<file path="src/rtl/regfile_pkg.sv">
// regfile_pkg
// Shared types and default sizes for the multi-port register file.
//   rfState_t : clear-engine state (RF_IDLE, RF_CLEAR)
//   RF_*      : default width / port-count constants
package regfile_pkg;

   localparam int RF_DATA_W = 16;
   localparam int RF_ADDR_W = 3;
   localparam int RF_N_RD   = 2;

   typedef enum logic {
      RF_IDLE  = 1'b0,
      RF_CLEAR = 1'b1
   } rfState_t;

endpackage

</file>
<file path="src/rtl/regfile_scoreboard.sv">
// regfile_scoreboard
// Per-register pending bits used by decode for hazard detection.
//   clk, rst_n   : clock, synchronous active-low reset
//   writeEn/Addr : accepted writeback, clears the pending bit
//   reserveEn/Addr : accepted reservation, sets the pending bit
//   clearEn/Addr : bulk-clear engine step, clears one bit
//   pend         : all DEPTH pending bits, muxed by the parent
// The parent gates writeEn/reserveEn so they only arrive while idle.
module regfile_scoreboard
   import regfile_pkg::*;
#(
   parameter int ADDR_W  = RF_ADDR_W,
   parameter int ZERO_R0 = 0
) (
   input  logic                    clk,
   input  logic                    rst_n,
   input  logic                    writeEn,
   input  logic [ADDR_W-1:0]       writeAddr,
   input  logic                    reserveEn,
   input  logic [ADDR_W-1:0]       reserveAddr,
   input  logic                    clearEn,
   input  logic [ADDR_W-1:0]       clearAddr,
   output logic [(2**ADDR_W)-1:0]  pend
);

   logic [(2**ADDR_W)-1:0] pendNext;

   always_comb begin
      pendNext = pend;
      if (clearEn) begin
         pendNext[clearAddr] = 1'b0;
      end else begin
         if (writeEn)   pendNext[writeAddr]   = 1'b0;
         // Reserve comes from a younger instruction, so it wins over the write.
         if (reserveEn) pendNext[reserveAddr] = 1'b1;
      end
      if (ZERO_R0 != 0) pendNext[0] = 1'b0;
   end

   always_ff @(posedge clk) begin
      if (!rst_n) pend <= '0;
      else        pend <= pendNext;
   end

endmodule

</file>
<file path="src/rtl/regfile_multi.sv">
// regfile_multi
// Parametrised register file: one synchronous write port, N_RD combinational
// read ports, per-register pending bits and a sequenced bulk-clear engine.
//   clk, rst_n            : clock, synchronous active-low reset
//   writeEn/Addr/Data     : write port
//   readAddr, readData    : packed read ports (port k at [k*W +: W])
//   readPend              : pending bit of each addressed register
//   reserveEn/Addr        : mark a register pending
//   clearReq, clearBusy   : bulk clear request / engine running
// Optional feature macro: REGFILE_BYPASS_EN (same-cycle write-to-read forwarding).
//
// state    | meaning
// RF_IDLE  | normal operation, writes/reserves/clearReq accepted
// RF_CLEAR | zeroing r[cnt]/pend[cnt] one per cycle, all requests dropped
module regfile_multi
   import regfile_pkg::*;
#(
   parameter int DATA_W  = RF_DATA_W,
   parameter int ADDR_W  = RF_ADDR_W,
   parameter int N_RD    = RF_N_RD,
   parameter int ZERO_R0 = 0
) (
   input  logic                     clk,
   input  logic                     rst_n,
   input  logic                     writeEn,
   input  logic [ADDR_W-1:0]        writeAddr,
   input  logic [DATA_W-1:0]        writeData,
   input  logic [N_RD*ADDR_W-1:0]   readAddr,
   output logic [N_RD*DATA_W-1:0]   readData,
   output logic [N_RD-1:0]          readPend,
   input  logic                     reserveEn,
   input  logic [ADDR_W-1:0]        reserveAddr,
   input  logic                     clearReq,
   output logic                     clearBusy
);

   localparam int DEPTH = 2**ADDR_W;

   rfState_t            state, stateNext;
   logic [ADDR_W-1:0]   cnt, cntNext;
   logic [DATA_W-1:0]   regs [DEPTH];
   logic [DEPTH-1:0]    pend;
   logic                isIdle;
   logic                wrAccept;
   logic                rsvAccept;

   assign isIdle    = (state == RF_IDLE);
   assign clearBusy = (state == RF_CLEAR);
   assign wrAccept  = writeEn && isIdle && !((ZERO_R0 != 0) && (writeAddr == '0));
   assign rsvAccept = reserveEn && isIdle;

   always_comb begin
      stateNext = state;
      cntNext   = cnt;
      case (state)
         RF_IDLE: begin
            if (clearReq) begin
               stateNext = RF_CLEAR;
               cntNext   = '0;
            end
         end
         RF_CLEAR: begin
            cntNext = cnt + ADDR_W'(1);
            if (cnt == ADDR_W'(DEPTH - 1)) stateNext = RF_IDLE;
         end
         default: stateNext = RF_IDLE;
      endcase
   end

   always_ff @(posedge clk) begin
      if (!rst_n) begin
         state <= RF_IDLE;
         cnt   <= '0;
      end else begin
         state <= stateNext;
         cnt   <= cntNext;
      end
   end

   always_ff @(posedge clk) begin
      if (!rst_n) begin
         for (int i = 0; i < DEPTH; i++) regs[i] <= '0;
      end else if (clearBusy) begin
         regs[cnt] <= '0;
      end else if (wrAccept) begin
         regs[writeAddr] <= writeData;
      end
   end

   regfile_scoreboard #(
      .ADDR_W  (ADDR_W),
      .ZERO_R0 (ZERO_R0)
   ) u_scoreboard (
      .clk         (clk),
      .rst_n       (rst_n),
      .writeEn     (wrAccept),
      .writeAddr   (writeAddr),
      .reserveEn   (rsvAccept),
      .reserveAddr (reserveAddr),
      .clearEn     (clearBusy),
      .clearAddr   (cnt),
      .pend        (pend)
   );

   always_comb begin : readMux
      logic [ADDR_W-1:0] rAddr;
      logic [DATA_W-1:0] rData;
      logic              rPend;
      readData = '0;
      readPend = '0;
      rAddr    = '0;
      rData    = '0;
      rPend    = 1'b0;
      for (int k = 0; k < N_RD; k++) begin
         rAddr = readAddr[k*ADDR_W +: ADDR_W];
         rData = regs[rAddr];
         rPend = pend[rAddr];
`ifdef REGFILE_BYPASS_EN
         // Forward the in-flight write; pend shows its post-edge value.
         if (wrAccept && (writeAddr == rAddr)) begin
            rData = writeData;
            rPend = rsvAccept && (reserveAddr == rAddr);
         end
`endif
         if ((ZERO_R0 != 0) && (rAddr == '0)) begin
            rData = '0;
            rPend = 1'b0;
         end
         readData[k*DATA_W +: DATA_W] = rData;
         readPend[k]                  = rPend;
      end
   end

endmodule

</file>
<file path="config.mk">
export PLATFORM = asap7
export DESIGN_NAME = regfile_multi
export DESIGN_NICKNAME = d
export VERILOG_FILES = /design/src/rtl/regfile_pkg.sv /design/src/rtl/regfile_scoreboard.sv /design/src/rtl/regfile_multi.sv
export SDC_FILE = /design/constraint.sdc
export NUM_CORES = 1
export LEC_CHECK = 0
export BUFFER_PORTS_ARGS = -buffer_cell BUFx2_ASAP7_75t_R
export CORE_ASPECT_RATIO = 1.4
export CORE_MARGIN = 1
export CORE_UTILIZATION = 25
export CORNER = TC
export CTS_BUF_LIST = BUFx4_ASAP7_75t_R BUFx8_ASAP7_75t_R BUFx16f_ASAP7_75t_R
export CTS_CLUSTER_SIZE = 12
export DETAILED_ROUTE_END_ITERATION = 12
export PLACE_DENSITY = 0.51
export SYNTH_ARGS = -nofsm -noshare
export SYNTH_HDL_FRONTEND = slang
export SYNTH_SLANG_ARGS = --single-unit
export TNS_END_PERCENT = 50
</file>
<file path="constraint.sdc">
# times in ps, capacitances in fF
create_clock -name clk -period 232 [get_ports clk]
set_input_delay 11.6 -clock clk [delete_from_list [all_inputs] [get_ports clk]]
set_output_delay 11.6 -clock clk [all_outputs]
set_load 2 [all_outputs]
</file>
==> flow_summary.json, run 1 <==
{
  "run_status": "finished with violations",
  "violations": "setup timing",
  "flow.area_growth_from_synthesis_pct": 21.9,
  "timing.hold.worst_path_depth": 4,
  "max-slew-margin-rel_pct": 53.1,
  "leakage_nw": 156,
  "synthesis.instances": 1116,
  "netlist.area_leader.share_pct": 32.8,
  "vias_per_cell": 7.44,
  "grt_pass1_vias": 9357,
  "critical_path_peak_fanout": 3,
  "post_route_cells_drive_above_1_share_pct": 35.0,
  "postSynthNetCount": 1149,
  "reg2reg_depth": 7,
  "design_area_um2": 152,
  "power.ir.vdd_worst_uv": 6820,
  "largest_net_degree_at_the_start_of_global_routing": 49,
  "synth.yosys.seq_area_share_pct": 32.8,
  "finalSetupViolCount": 168,
  "setup.reg_to_reg.worst_slack_ps": -32,
  "portBuffers": 67,
  "synth.top_cells.by_area": "DFFHQNx1, AO21x1, AND3x1",
  "max_freq_mhz": 3590,
  "cp.arrival_ps": 267,
  "routed-via-count": 10781,
  "worst_hold_slack_ps": 3.45,
  "die_height_um": 28.4,
  "globalplace.congestion": 0.561,
  "rows": 97,
  "layout.cells.most_common_list": "AO21x1, INVx1, AND3x1, DFFHQNx1, NAND2x1",
  "worstMarginPinSlew_ps": 150,
  "grtUsagem2_pct": 18.8,
  "num-nets-final": 1275,
  "synthDominantAreaCellType": "DFFHQNx1",
  "drv_cap": 0,
  "finClkSkew_ps": 5.77,
  "drt_first_iter_violations": 320,
  "setup.worst_path.end_class": "primary output",
  "post-route-drc-count": 0,
  "synth.cell_area_um2": 124,
  "grt_usage_pct": 7.99,
  "floorplan.io_pins": 68,
  "detail_route.first_pass.iterations": 4,
  "die_w_um": 20.8,
  "post_layout_minimum_cycle_time_ps": 279,
  "wirelength_mm": 3.94,
  "max-clock-path-buffers": 2,
  "detailed_place.area_um2": 137,
  "synth.distinct_cells": 31,
  "cts_buffers": 17,
  "hold_class": "in2reg",
  "post_synth.cell_area_avg_um2": 0.111,
  "most_frequent_standard_cell_in_the_layout_excluding_fill_and_tap_cells": "AO21x1",
  "end_point_of_the_most_critical_hold_path": "regs[3][7]$_SDFFCE_PN0P_",
  "avgRoutedWirePerCell_um": 2.72,
  "groute.layer.m4.usage_pct": 2.16,
  "cts_root_buf": "BUFx8",
  "power-per-cell-area_nw_per_um2": 13300,
  "hold_path_startpoint": "writeData[7]",
  "timing_max_transition_violations_final": 0,
  "gr-max-usage-layer": "M2",
  "initial_core_util_pct": 25.3,
  "half_perimeter_wire_length_after_placement_mm": 2.67,
  "htree_levels": 4,
  "ys_ff_latch": 140,
  "synth-warning-count": 1,
  "final_min_period_over_clock_period_pct": 120,
  "grt_first_pass_wirelength_mm": 5.67,
  "worstSkewPairLatency_ps": 79,
  "setup_ws_ps": -46.7,
  "total_clock_sinks": 140,
  "grtUsagem3_pct": 16.2,
  "worst_r2r_startpoint": "clearBusy$_SDFF_PN0_",
  "worst_setup_hold_path_clk_slew_ps": 14,
  "cts_tree": "done",
  "area_of_the_die_um2": 592,
  "rr_endpoint": "regs[0][10]$_SDFFCE_PN0P_",
  "critical_path.startpoint_type": "flop",
  "route.antenna.remaining_nets": 0,
  "congestion_overflow_gr": 0,
  "hold_violations_final": 0,
  "n_antenna_cell": 0,
  "cp_data_required_time_ps": 220,
  "grt_setup_unrepaired": "true",
  "setup.worst_path.class": "reg2out",
  "core_area_um2": 492
}
[repair_timing]
| action | CTS | global route |
|---|---|---|
| resized for setup | 79 | 13 |
| endpoints found under the setup margin | 166 | 168 |
| hold endpoints to repair | 139 | 0 |
| cloned | 3 | 0 |
| setup buffers | 10 | 3 |
| hold buffers | 27 | 0 |
| pin swaps | 133 | 29 |
[worst max path at each step]
| stage | cells after the start | slack (ps) | endpoint | from |
|---|---|---|---|---|
| after global routing | 5 | -55 | readData[19] | regs[7][3]$_SDFFCE_PN0P_ |
| after floorplan | 8 | -31 | regs[4][15]$_SDFFCE_PN0P_ | clearBusy$_SDFF_PN0_ |
| after CTS | 5 | -50 | readData[28] | regs[7][12]$_SDFFCE_PN0P_ |
| final | 5 | -47 | readData[21] | regs[7][5]$_SDFFCE_PN0P_ |
| after detailed placement | 7 | -34 | regs[0][8]$_SDFFCE_PN0P_ | clearBusy$_SDFF_PN0_ |
| after global placement | 7 | -33 | regs[0][8]$_SDFFCE_PN0P_ | clearBusy$_SDFF_PN0_ |
[synth_stat cells (all sizes together)]
library cell and number:
AND2 27, AND3 143, AND5 1, AO21 200, AO211 2, AO221 4
AO32 3, AOI21 3, AOI211 2, BUF 87, DFFHQN 140, INV 154
NAND2 110, NAND3 3, NOR2 41, OA21 41, OA211 105, OA22 1
OAI21 3, OAI22 1, OR2 2, OR3 40, OR4 2, OR5 1
[cell families (layout without fill, tap and decap cells)]
family | count (synthesis) | after routing | share of synthesized area (%)
flip-flops | 140 | 140 | 32.8
buffers and inverters | 241 | 379 | 11.0
AO/OA/AOI/OAI | 365 | 366 | 29.7
AND/OR/NAND/NOR | 370 | 370 | 26.4
[power by group]
group          leakage [nW]  switching [mW]  internal (mW)  total (mW)
clock network          10.9           0.341          0.607       0.948
logic                   115           0.168          0.157       0.325
registers              30.7         0.00471          0.731       0.736
[flip-flops by register name, indices dropped and copies added, names as in the netlist]
signal             count
u_scoreboard.pend      8
cnt                    3
regs                 128
clearBusy              1
[metrics by stage]
| step | total power [mW] | setup TNS, ps | setup WS [ps] | instances | utilization, % |
|---|---|---|---|---|---|
| 2_1_floorplan | 0.952 | -2234 | -31.0 | 1116 | - |
| 3_3_place_gp | 1.04 | -2984 | -32.9 | 1374 | 27.9 |
| 3_5_place_dp | 1.04 | -3337 | -34.5 | 1374 | 27.9 |
| 4_1_cts | 2.01 | -4573 | -49.7 | 1446 | 30.6 |
| 5_1_grt | 2.05 | -5918 | -54.6 | 1449 | 30.8 |
| 6_report | 2.01 | -4688 | -46.7 | 1449 | 30.8 |
[worst max-delay path, stage by stage, from the launching register on]
cell and delay, ps:
DFFHQNx1 62, NAND2x1 12, OA211x2 38, OR3x1 33
OA21x2 23, BUFx6f 19
[routing by layer]
layer	wire, um	vias to the layer above
M2	1580	6000
M5	66	0
M7	0	-
M6	0	0
M3	1920	687
M4	375	37
M1	-	4057
[area by class of cell]
cell class | instances | area [um^2]
Timing Repair Buffer | 193 | 20.4
Inverter | 154 | 6.77
Clock buffer | 23 | 6.58
Fill cell | 2287 | 341
Tap cell | 194 | 5.66
Clock inverter | 9 | 0.642
Multi-Input combinational cell | 736 | 70.8
Sequential cell | 140 | 40.8
Note: power is estimated with default switching activity, not from simulation.
==> run 2: changes to the inputs <==
Settings changed: ABC_AREA set to 1, SKIP_CTS_REPAIR_TIMING set to 1.
==> flow_summary.json, run 2 <==
{
  "area_of_the_die_um2": 622,
  "worst_r2r_startpoint": "clearBusy$_SDFF_PN0_",
  "most_frequent_standard_cell_in_the_layout_excluding_fill_and_tap_cells": "AO21x1",
  "setup.worst_path.class": "reg2reg",
  "max_freq_mhz": 3640,
  "reg2reg_depth": 6,
  "post_synth.cell_area_avg_um2": 0.131,
  "largest_reg_flops": 128,
  "layout.cells.most_common_list": "AO21x1, OAI21x1, DFFHQNx1, NAND3x1, BUFx3",
  "synth-async-reset-ratio_pct": 0,
  "cts_tree": "done",
  "finalSetupTns_ps": -5538,
  "critical-path-max-stage-delay_ps": 64,
  "cp.arrival_ps": 343,
  "synthDominantAreaCellType": "DFFHQNx1",
  "initial_core_util_pct": 25.2,
  "violations": "setup timing",
  "max-slew-margin-rel_pct": 69.6,
  "post_route_cells_drive_above_1_share_pct": 32.0,
  "max-clock-path-buffers": 2,
  "half_perimeter_wire_length_after_placement_mm": 2.66,
  "total_clock_sinks": 140,
  "die_height_um": 29.1,
  "n_antenna_cell": 0,
  "critical_path.cell_chain": "NAND2x2 > NOR2x2 > BUFx3 > AND2x2 > NAND3x1 > OAI21x1",
  "setup_ws_ps": -42.6,
  "vias_per_cell": 7.62,
  "synth-warning-count": 1,
  "flow.area_growth_from_synthesis_pct": 23.7,
  "setup.worst_path.end_class": "flop",
  "run_status": "finished with violations",
  "post_layout_minimum_cycle_time_ps": 275,
  "critical_path.startpoint_type": "flop",
  "largest-register": "regs",
  "final_min_period_over_clock_period_pct": 118,
  "cts_buffers": 17,
  "postSynthNetCount": 1035,
  "crit_start": "clearBusy$_SDFF_PN0_",
  "synth.distinct_cells": 24,
  "core_area_um2": 522,
  "htree_levels": 4,
  "biggest_regs": "regs (128), u_scoreboard.pend (8), cnt (3)",
  "power.ir.vdd_worst_uv": 8000,
  "rr_endpoint": "regs[2][7]$_SDFFCE_PN0P_",
  "stdcell_count": 1342,
  "power-per-cell-area_nw_per_um2": 13300,
  "post-place-cells": 1255,
  "hold_violations_final": 0,
  "leakage_nw": 155,
  "rows": 100,
  "post-route-drc-count": 0,
  "worst_setup_hold_path_clk_slew_ps": 13,
  "route.antenna.remaining_nets": 0,
  "drt_first_iter_violations": 146,
  "finClkSkew_ps": 5.73,
  "num-nets-final": 1162,
  "worstMarginPinSlew_ps": 97.4,
  "die_w_um": 21.4,
  "ys_ff_latch": 140,
  "grt_usage_pct": 7.37,
  "worstSkewPairLatency_ps": 78,
  "grt_setup_unrepaired": "true",
  "synth.cells.most_frequent": "AO21x1, OAI21x1, DFFHQNx1",
  "setup.reg_to_reg.worst_slack_ps": -43,
  "synth.most_common_cell": "AO21x1",
  "grt_pass1_vias": 9101,
  "timing_max_transition_violations_final": 0,
  "synthesis.instances": 1002,
  "critical_path_peak_fanout": 12,
  "netlist.area_leader.share_pct": 31.1,
  "avgRoutedWirePerCell_um": 2.88,
  "synth.yosys.seq_area_share_pct": 31.1,
  "globalplace.congestion": 0.548,
  "largest_net_degree_at_the_start_of_global_routing": 66,
  "end_of_the_critical_path": "regs[2][7]$_SDFFCE_PN0P_",
  "drv_cap": 0,
  "synth.top_cells.by_area": "DFFHQNx1, AO21x1, OAI21x1",
  "floorplan.io_pins": 68,
  "synth.cell_area_um2": 131,
  "wirelength_mm": 3.86,
  "finalSetupViolCount": 163,
  "yosys_most_used_dff": "DFFHQNx1",
  "cts_root_buf": "BUFx8",
  "grt_first_pass_wirelength_mm": 5.58,
  "hold_class": "in2reg",
  "cp_data_required_time_ps": 300,
  "detail_route.first_pass.iterations": 4,
  "congestion_overflow_gr": 0,
  "portBuffers": 67,
  "timing.critical_path.slowest_stage_cell": "DFFHQNx1",
  "routed-via-count": 10226
}
==> run 2: critical path: cells and delay by family, from the launching register on <==
| family | cells | cell delay, ps |
|---|---|---|
| AOI/OAI and AO/OA | 1 | 15 |
| buffers and inverters | 1 | 34 |
| DFF | 1 | 64 |
| and+or+nand+nor | 4 | 143 |
==> run 2: worst min-delay path by stage <==
| stage | start | end | depth (start not counted) |
|---|---|---|---|
| after floorplan | clearReq | clearBusy$_SDFF_PN0_ | 2 |
| after global placement | reserveAddr[1] | u_scoreboard.pend[0]$_SDFF_PN0_ | 3 |
| after detailed placement | reserveAddr[1] | u_scoreboard.pend[4]$_SDFF_PN0_ | 3 |
| after CTS | reserveAddr[1] | u_scoreboard.pend[4]$_SDFF_PN0_ | 3 |
| after global routing | writeData[0] | regs[1][0]$_SDFFCE_PN0P_ | 4 |
| final | writeData[0] | regs[1][0]$_SDFFCE_PN0P_ | 4 |
==> run 2: where the power goes <==
part	internal (mW)	switching [mW]
sequential	0.733	0.00712
combinational	0.187	0.252
clock	0.657	0.326
==> run 2: kinds of logic after synthesis <==
group           after synthesis  share of synthesized area (%)
compound gates              511                           38.8
buf+inv                     128                           7.64
flops                       140                           31.1
simple gates                223                           22.5
==> run 2: layout make-up <==
| type | instances | area [um^2] |
|---|---|---|
| fillers | 2315 | 359 |
| flip-flops and latches | 140 | 40.8 |
| multi-input cells | 734 | 84.0 |
| inverters | 22 | 1.15 |
| clock inverters | 3 | 0.204 |
| clock buffers | 29 | 7.33 |
| repair buffers | 214 | 23.2 |
| well taps | 200 | 5.83 |
==> run 2: through the flow <==
step                power (mW)  worst slack, ps  hold slack, ps  utilization [%]  instance area (um^2)
finish                    2.16            -42.6           0.121             31.1                   163
global route              2.21            -51.5           0.566             31.1                   163
CTS                       2.12            -43.2           -33.7             29.3                   153
detailed placement        1.15            -33.6            53.2             27.8                   145
global placement          1.15            -30.3            52.6             27.8                   145
floorplan                 1.04            -43.1            26.9                -                   131
==> run 2: metal layers <==
layer	track usage [%]	wire length (um)	vias to the layer above
M7	0	0	-
M2	17.1	1510	5823
M6	0	0	0
M1	-	-	3803
M5	1.20	47	0
M3	15.3	1990	557
M4	1.97	318	43
==> run 3: changes to the inputs <==
Settings changed: ABC_AREA 1 to not set.
Clock period 232 ps to 240 ps, I/O delays scaled along.
==> flow_summary.json, run 3 (same netlist as run 1, synthesis figures left out) <==
{
  "path_depth": 5,
  "max-clock-path-buffers": 2,
  "cp.arrival_ps": 266,
  "power.ir.vdd_worst_uv": 5860,
  "area_of_the_die_um2": 592,
  "power-per-cell-area_nw_per_um2": 13100,
  "grt_first_pass_wirelength_mm": 5.45,
  "detail_route.first_pass.iterations": 4,
  "max-slew-margin-rel_pct": 48.8,
  "critical_path.n_buffers_inverters": 1,
  "grtUsagem3_pct": 15.4,
  "largest_reg_flops": 128,
  "die_height_um": 28.4,
  "core_area_um2": 492,
  "violations": "setup timing",
  "worst_setup_hold_path_clk_slew_ps": 14,
  "rows": 97,
  "layout.cells.most_common_list": "AO21x1, INVx1, AND3x1, DFFHQNx1, NAND2x1",
  "biggest_regs": "regs (128), u_scoreboard.pend (8), cnt (3)",
  "num-nets-final": 1268,
  "most_frequent_standard_cell_in_the_layout_excluding_fill_and_tap_cells": "AO21x1",
  "largest_net_degree_at_the_start_of_global_routing": 90,
  "grt_setup_unrepaired": "true",
  "largest-register": "regs",
  "fin_util_pct": 30.7,
  "groute.layer.m4.usage_pct": 1.75,
  "critical_path.startpoint_type": "flop",
  "reg2reg_depth": 7,
  "num-fill-cells": 2251,
  "setup.reg_to_reg.worst_slack_ps": -28,
  "detailroute.wirelength.m3_mm": 1.87,
  "half_perimeter_wire_length_after_placement_mm": 2.62,
  "cp_data_required_time_ps": 228,
  "critical-path-max-stage-delay_ps": 66,
  "drt_first_iter_violations": 301,
  "max_freq_mhz": 3590,
  "avgRoutedWirePerCell_um": 2.64,
  "grt_usage_pct": 7.62,
  "finClkSkew_ps": 5.37,
  "worstMarginPinSlew_ps": 164,
  "flow.area_growth_from_synthesis_pct": 21.5,
  "finalSetupViolCount": 164,
  "cts_buffers": 17,
  "routed-via-count": 10581,
  "floorplan.io_pins": 68,
  "htree_levels": 4,
  "finalPower_mw": 1.99,
  "routed_length_on_m2_mm": 1.54,
  "post_layout_minimum_cycle_time_ps": 278,
  "initial_core_util_pct": 25.3,
  "globalplace.congestion": 0.550,
  "worstSkewPairLatency_ps": 79,
  "worst_hold_slack_ps": 1.36,
  "leakage_nw": 156,
  "layout.area.seq_um2": 40.8,
  "post_route_cells_drive_above_1_share_pct": 34.5,
  "setup.worst_path.class": "reg2out",
  "final_min_period_over_clock_period_pct": 116,
  "n_antenna_cell": 0,
  "vias_per_cell": 7.34,
  "grt_pass1_vias": 9086,
  "die_w_um": 20.8,
  "rr_endpoint": "regs[1][4]$_SDFFCE_PN0P_",
  "timing_max_transition_violations_final": 0,
  "timing.critical_path.max_delay_family": "flip-flops",
  "gr-max-usage-layer": "M2",
  "cts_tree": "done",
  "critical_path.cell_chain": "NAND2x1 > OA211x2 > OR3x1 > OA21x2 > BUFx6f",
  "portBuffers": 67,
  "grtUsagem2_pct": 18.1,
  "dp_worst_setup_slack_ps": -27.3,
  "hold_class": "in2reg",
  "dr_wl_m4_um": 335,
  "drv_cap": 0,
  "wirelength_mm": 3.81,
  "congestion_overflow_gr": 0,
  "hold_violations_final": 0,
  "route.antenna.remaining_nets": 0,
  "post-route-drc-count": 0,
  "setup.worst_path.end_class": "primary output",
  "critical_path_peak_fanout": 3,
  "setup_ws_ps": -38.3,
  "timing.critical_path.slowest_stage_cell": "DFFHQNx1",
  "worst_r2r_startpoint": "clearBusy$_SDFF_PN0_",
  "crit_start": "regs[7][1]$_SDFFCE_PN0P_",
  "end_of_the_critical_path": "readData[17]",
  "cts_root_buf": "BUFx8",
  "multi_input_gate_area_in_the_final_layout_um2": 70.4,
  "total_clock_sinks": 140,
  "run_status": "finished with violations"
}
## run 3: cell types whose count changed in the layout (fill, tap and decap cells not counted), moves of 104 or more
| cell | change |
|---|---|
| OA211x2 | +104 |
| OAI21x1 | -176 |
| INVx1 | +137 |
| AO21x1 | -109 |
| NAND3x1 | -106 |
| AND3x1 | +135 |
## run 3: tightest hold or removal path: cells and delay by family
family / cells / cell delay [ps]
AOI/OAI and AO/OA: 2 / 36
and+or+nand+nor: 1 / 23
buffers and inverters: 1 / 22
## run 3: report_power, final
part	total, mW	leakage [nW]	internal (mW)	switching, mW
clock	0.971	11.7	0.615	0.356
combinational	0.305	114	0.147	0.157
sequential	0.710	30.7	0.705	0.00492
## run 3: how the worst min path moves through the flow
| stage | start | slack (ps) | cells past startpoint | end |
|---|---|---|---|---|
| finish | writeAddr[1] | 1 | 4 | u_scoreboard.pend[2]$_SDFF_PN0_ |
| global route | writeAddr[1] | 0.4 | 4 | u_scoreboard.pend[2]$_SDFF_PN0_ |
| CTS | clearReq | -31 | 4 | clearBusy$_SDFF_PN0_ |
| detailed placement | clearReq | 58 | 4 | clearBusy$_SDFF_PN0_ |
| global placement | clearReq | 58 | 4 | clearBusy$_SDFF_PN0_ |
| floorplan | rst_n | 31 | 2 | u_scoreboard.pend[2]$_SDFF_PN0_ |
## run 3: routing by layer
layer  up-vias  part of all wire, %
M1        4040                    -
M2        5911                   40
M3         581                   49
M4          49                  8.8
M5           0                  1.8
M6           0                    0
M7           -                    0
## run 3: cell type report
type / instances / share of cell area [%]
clock buffers: 23 / 4.50
clock inverters: 9 / 0.531
inverters: 154 / 4.47
multi-input cells: 735 / 46.6
flip-flops and latches: 140 / 27.0
well taps: 194 / 3.74
repair buffers: 187 / 13.1
## run 3: stage by stage
step | cell area [um^2] | TNS (ps) | std cells
after floorplan | 124 | -1456 | 1116
after global placement | 137 | -1945 | 1365
after detailed placement | 137 | -2473 | 1365
after CTS | 144 | -4334 | 1397
after global routing | 151 | -4593 | 1442
final | 151 | -3514 | 1442
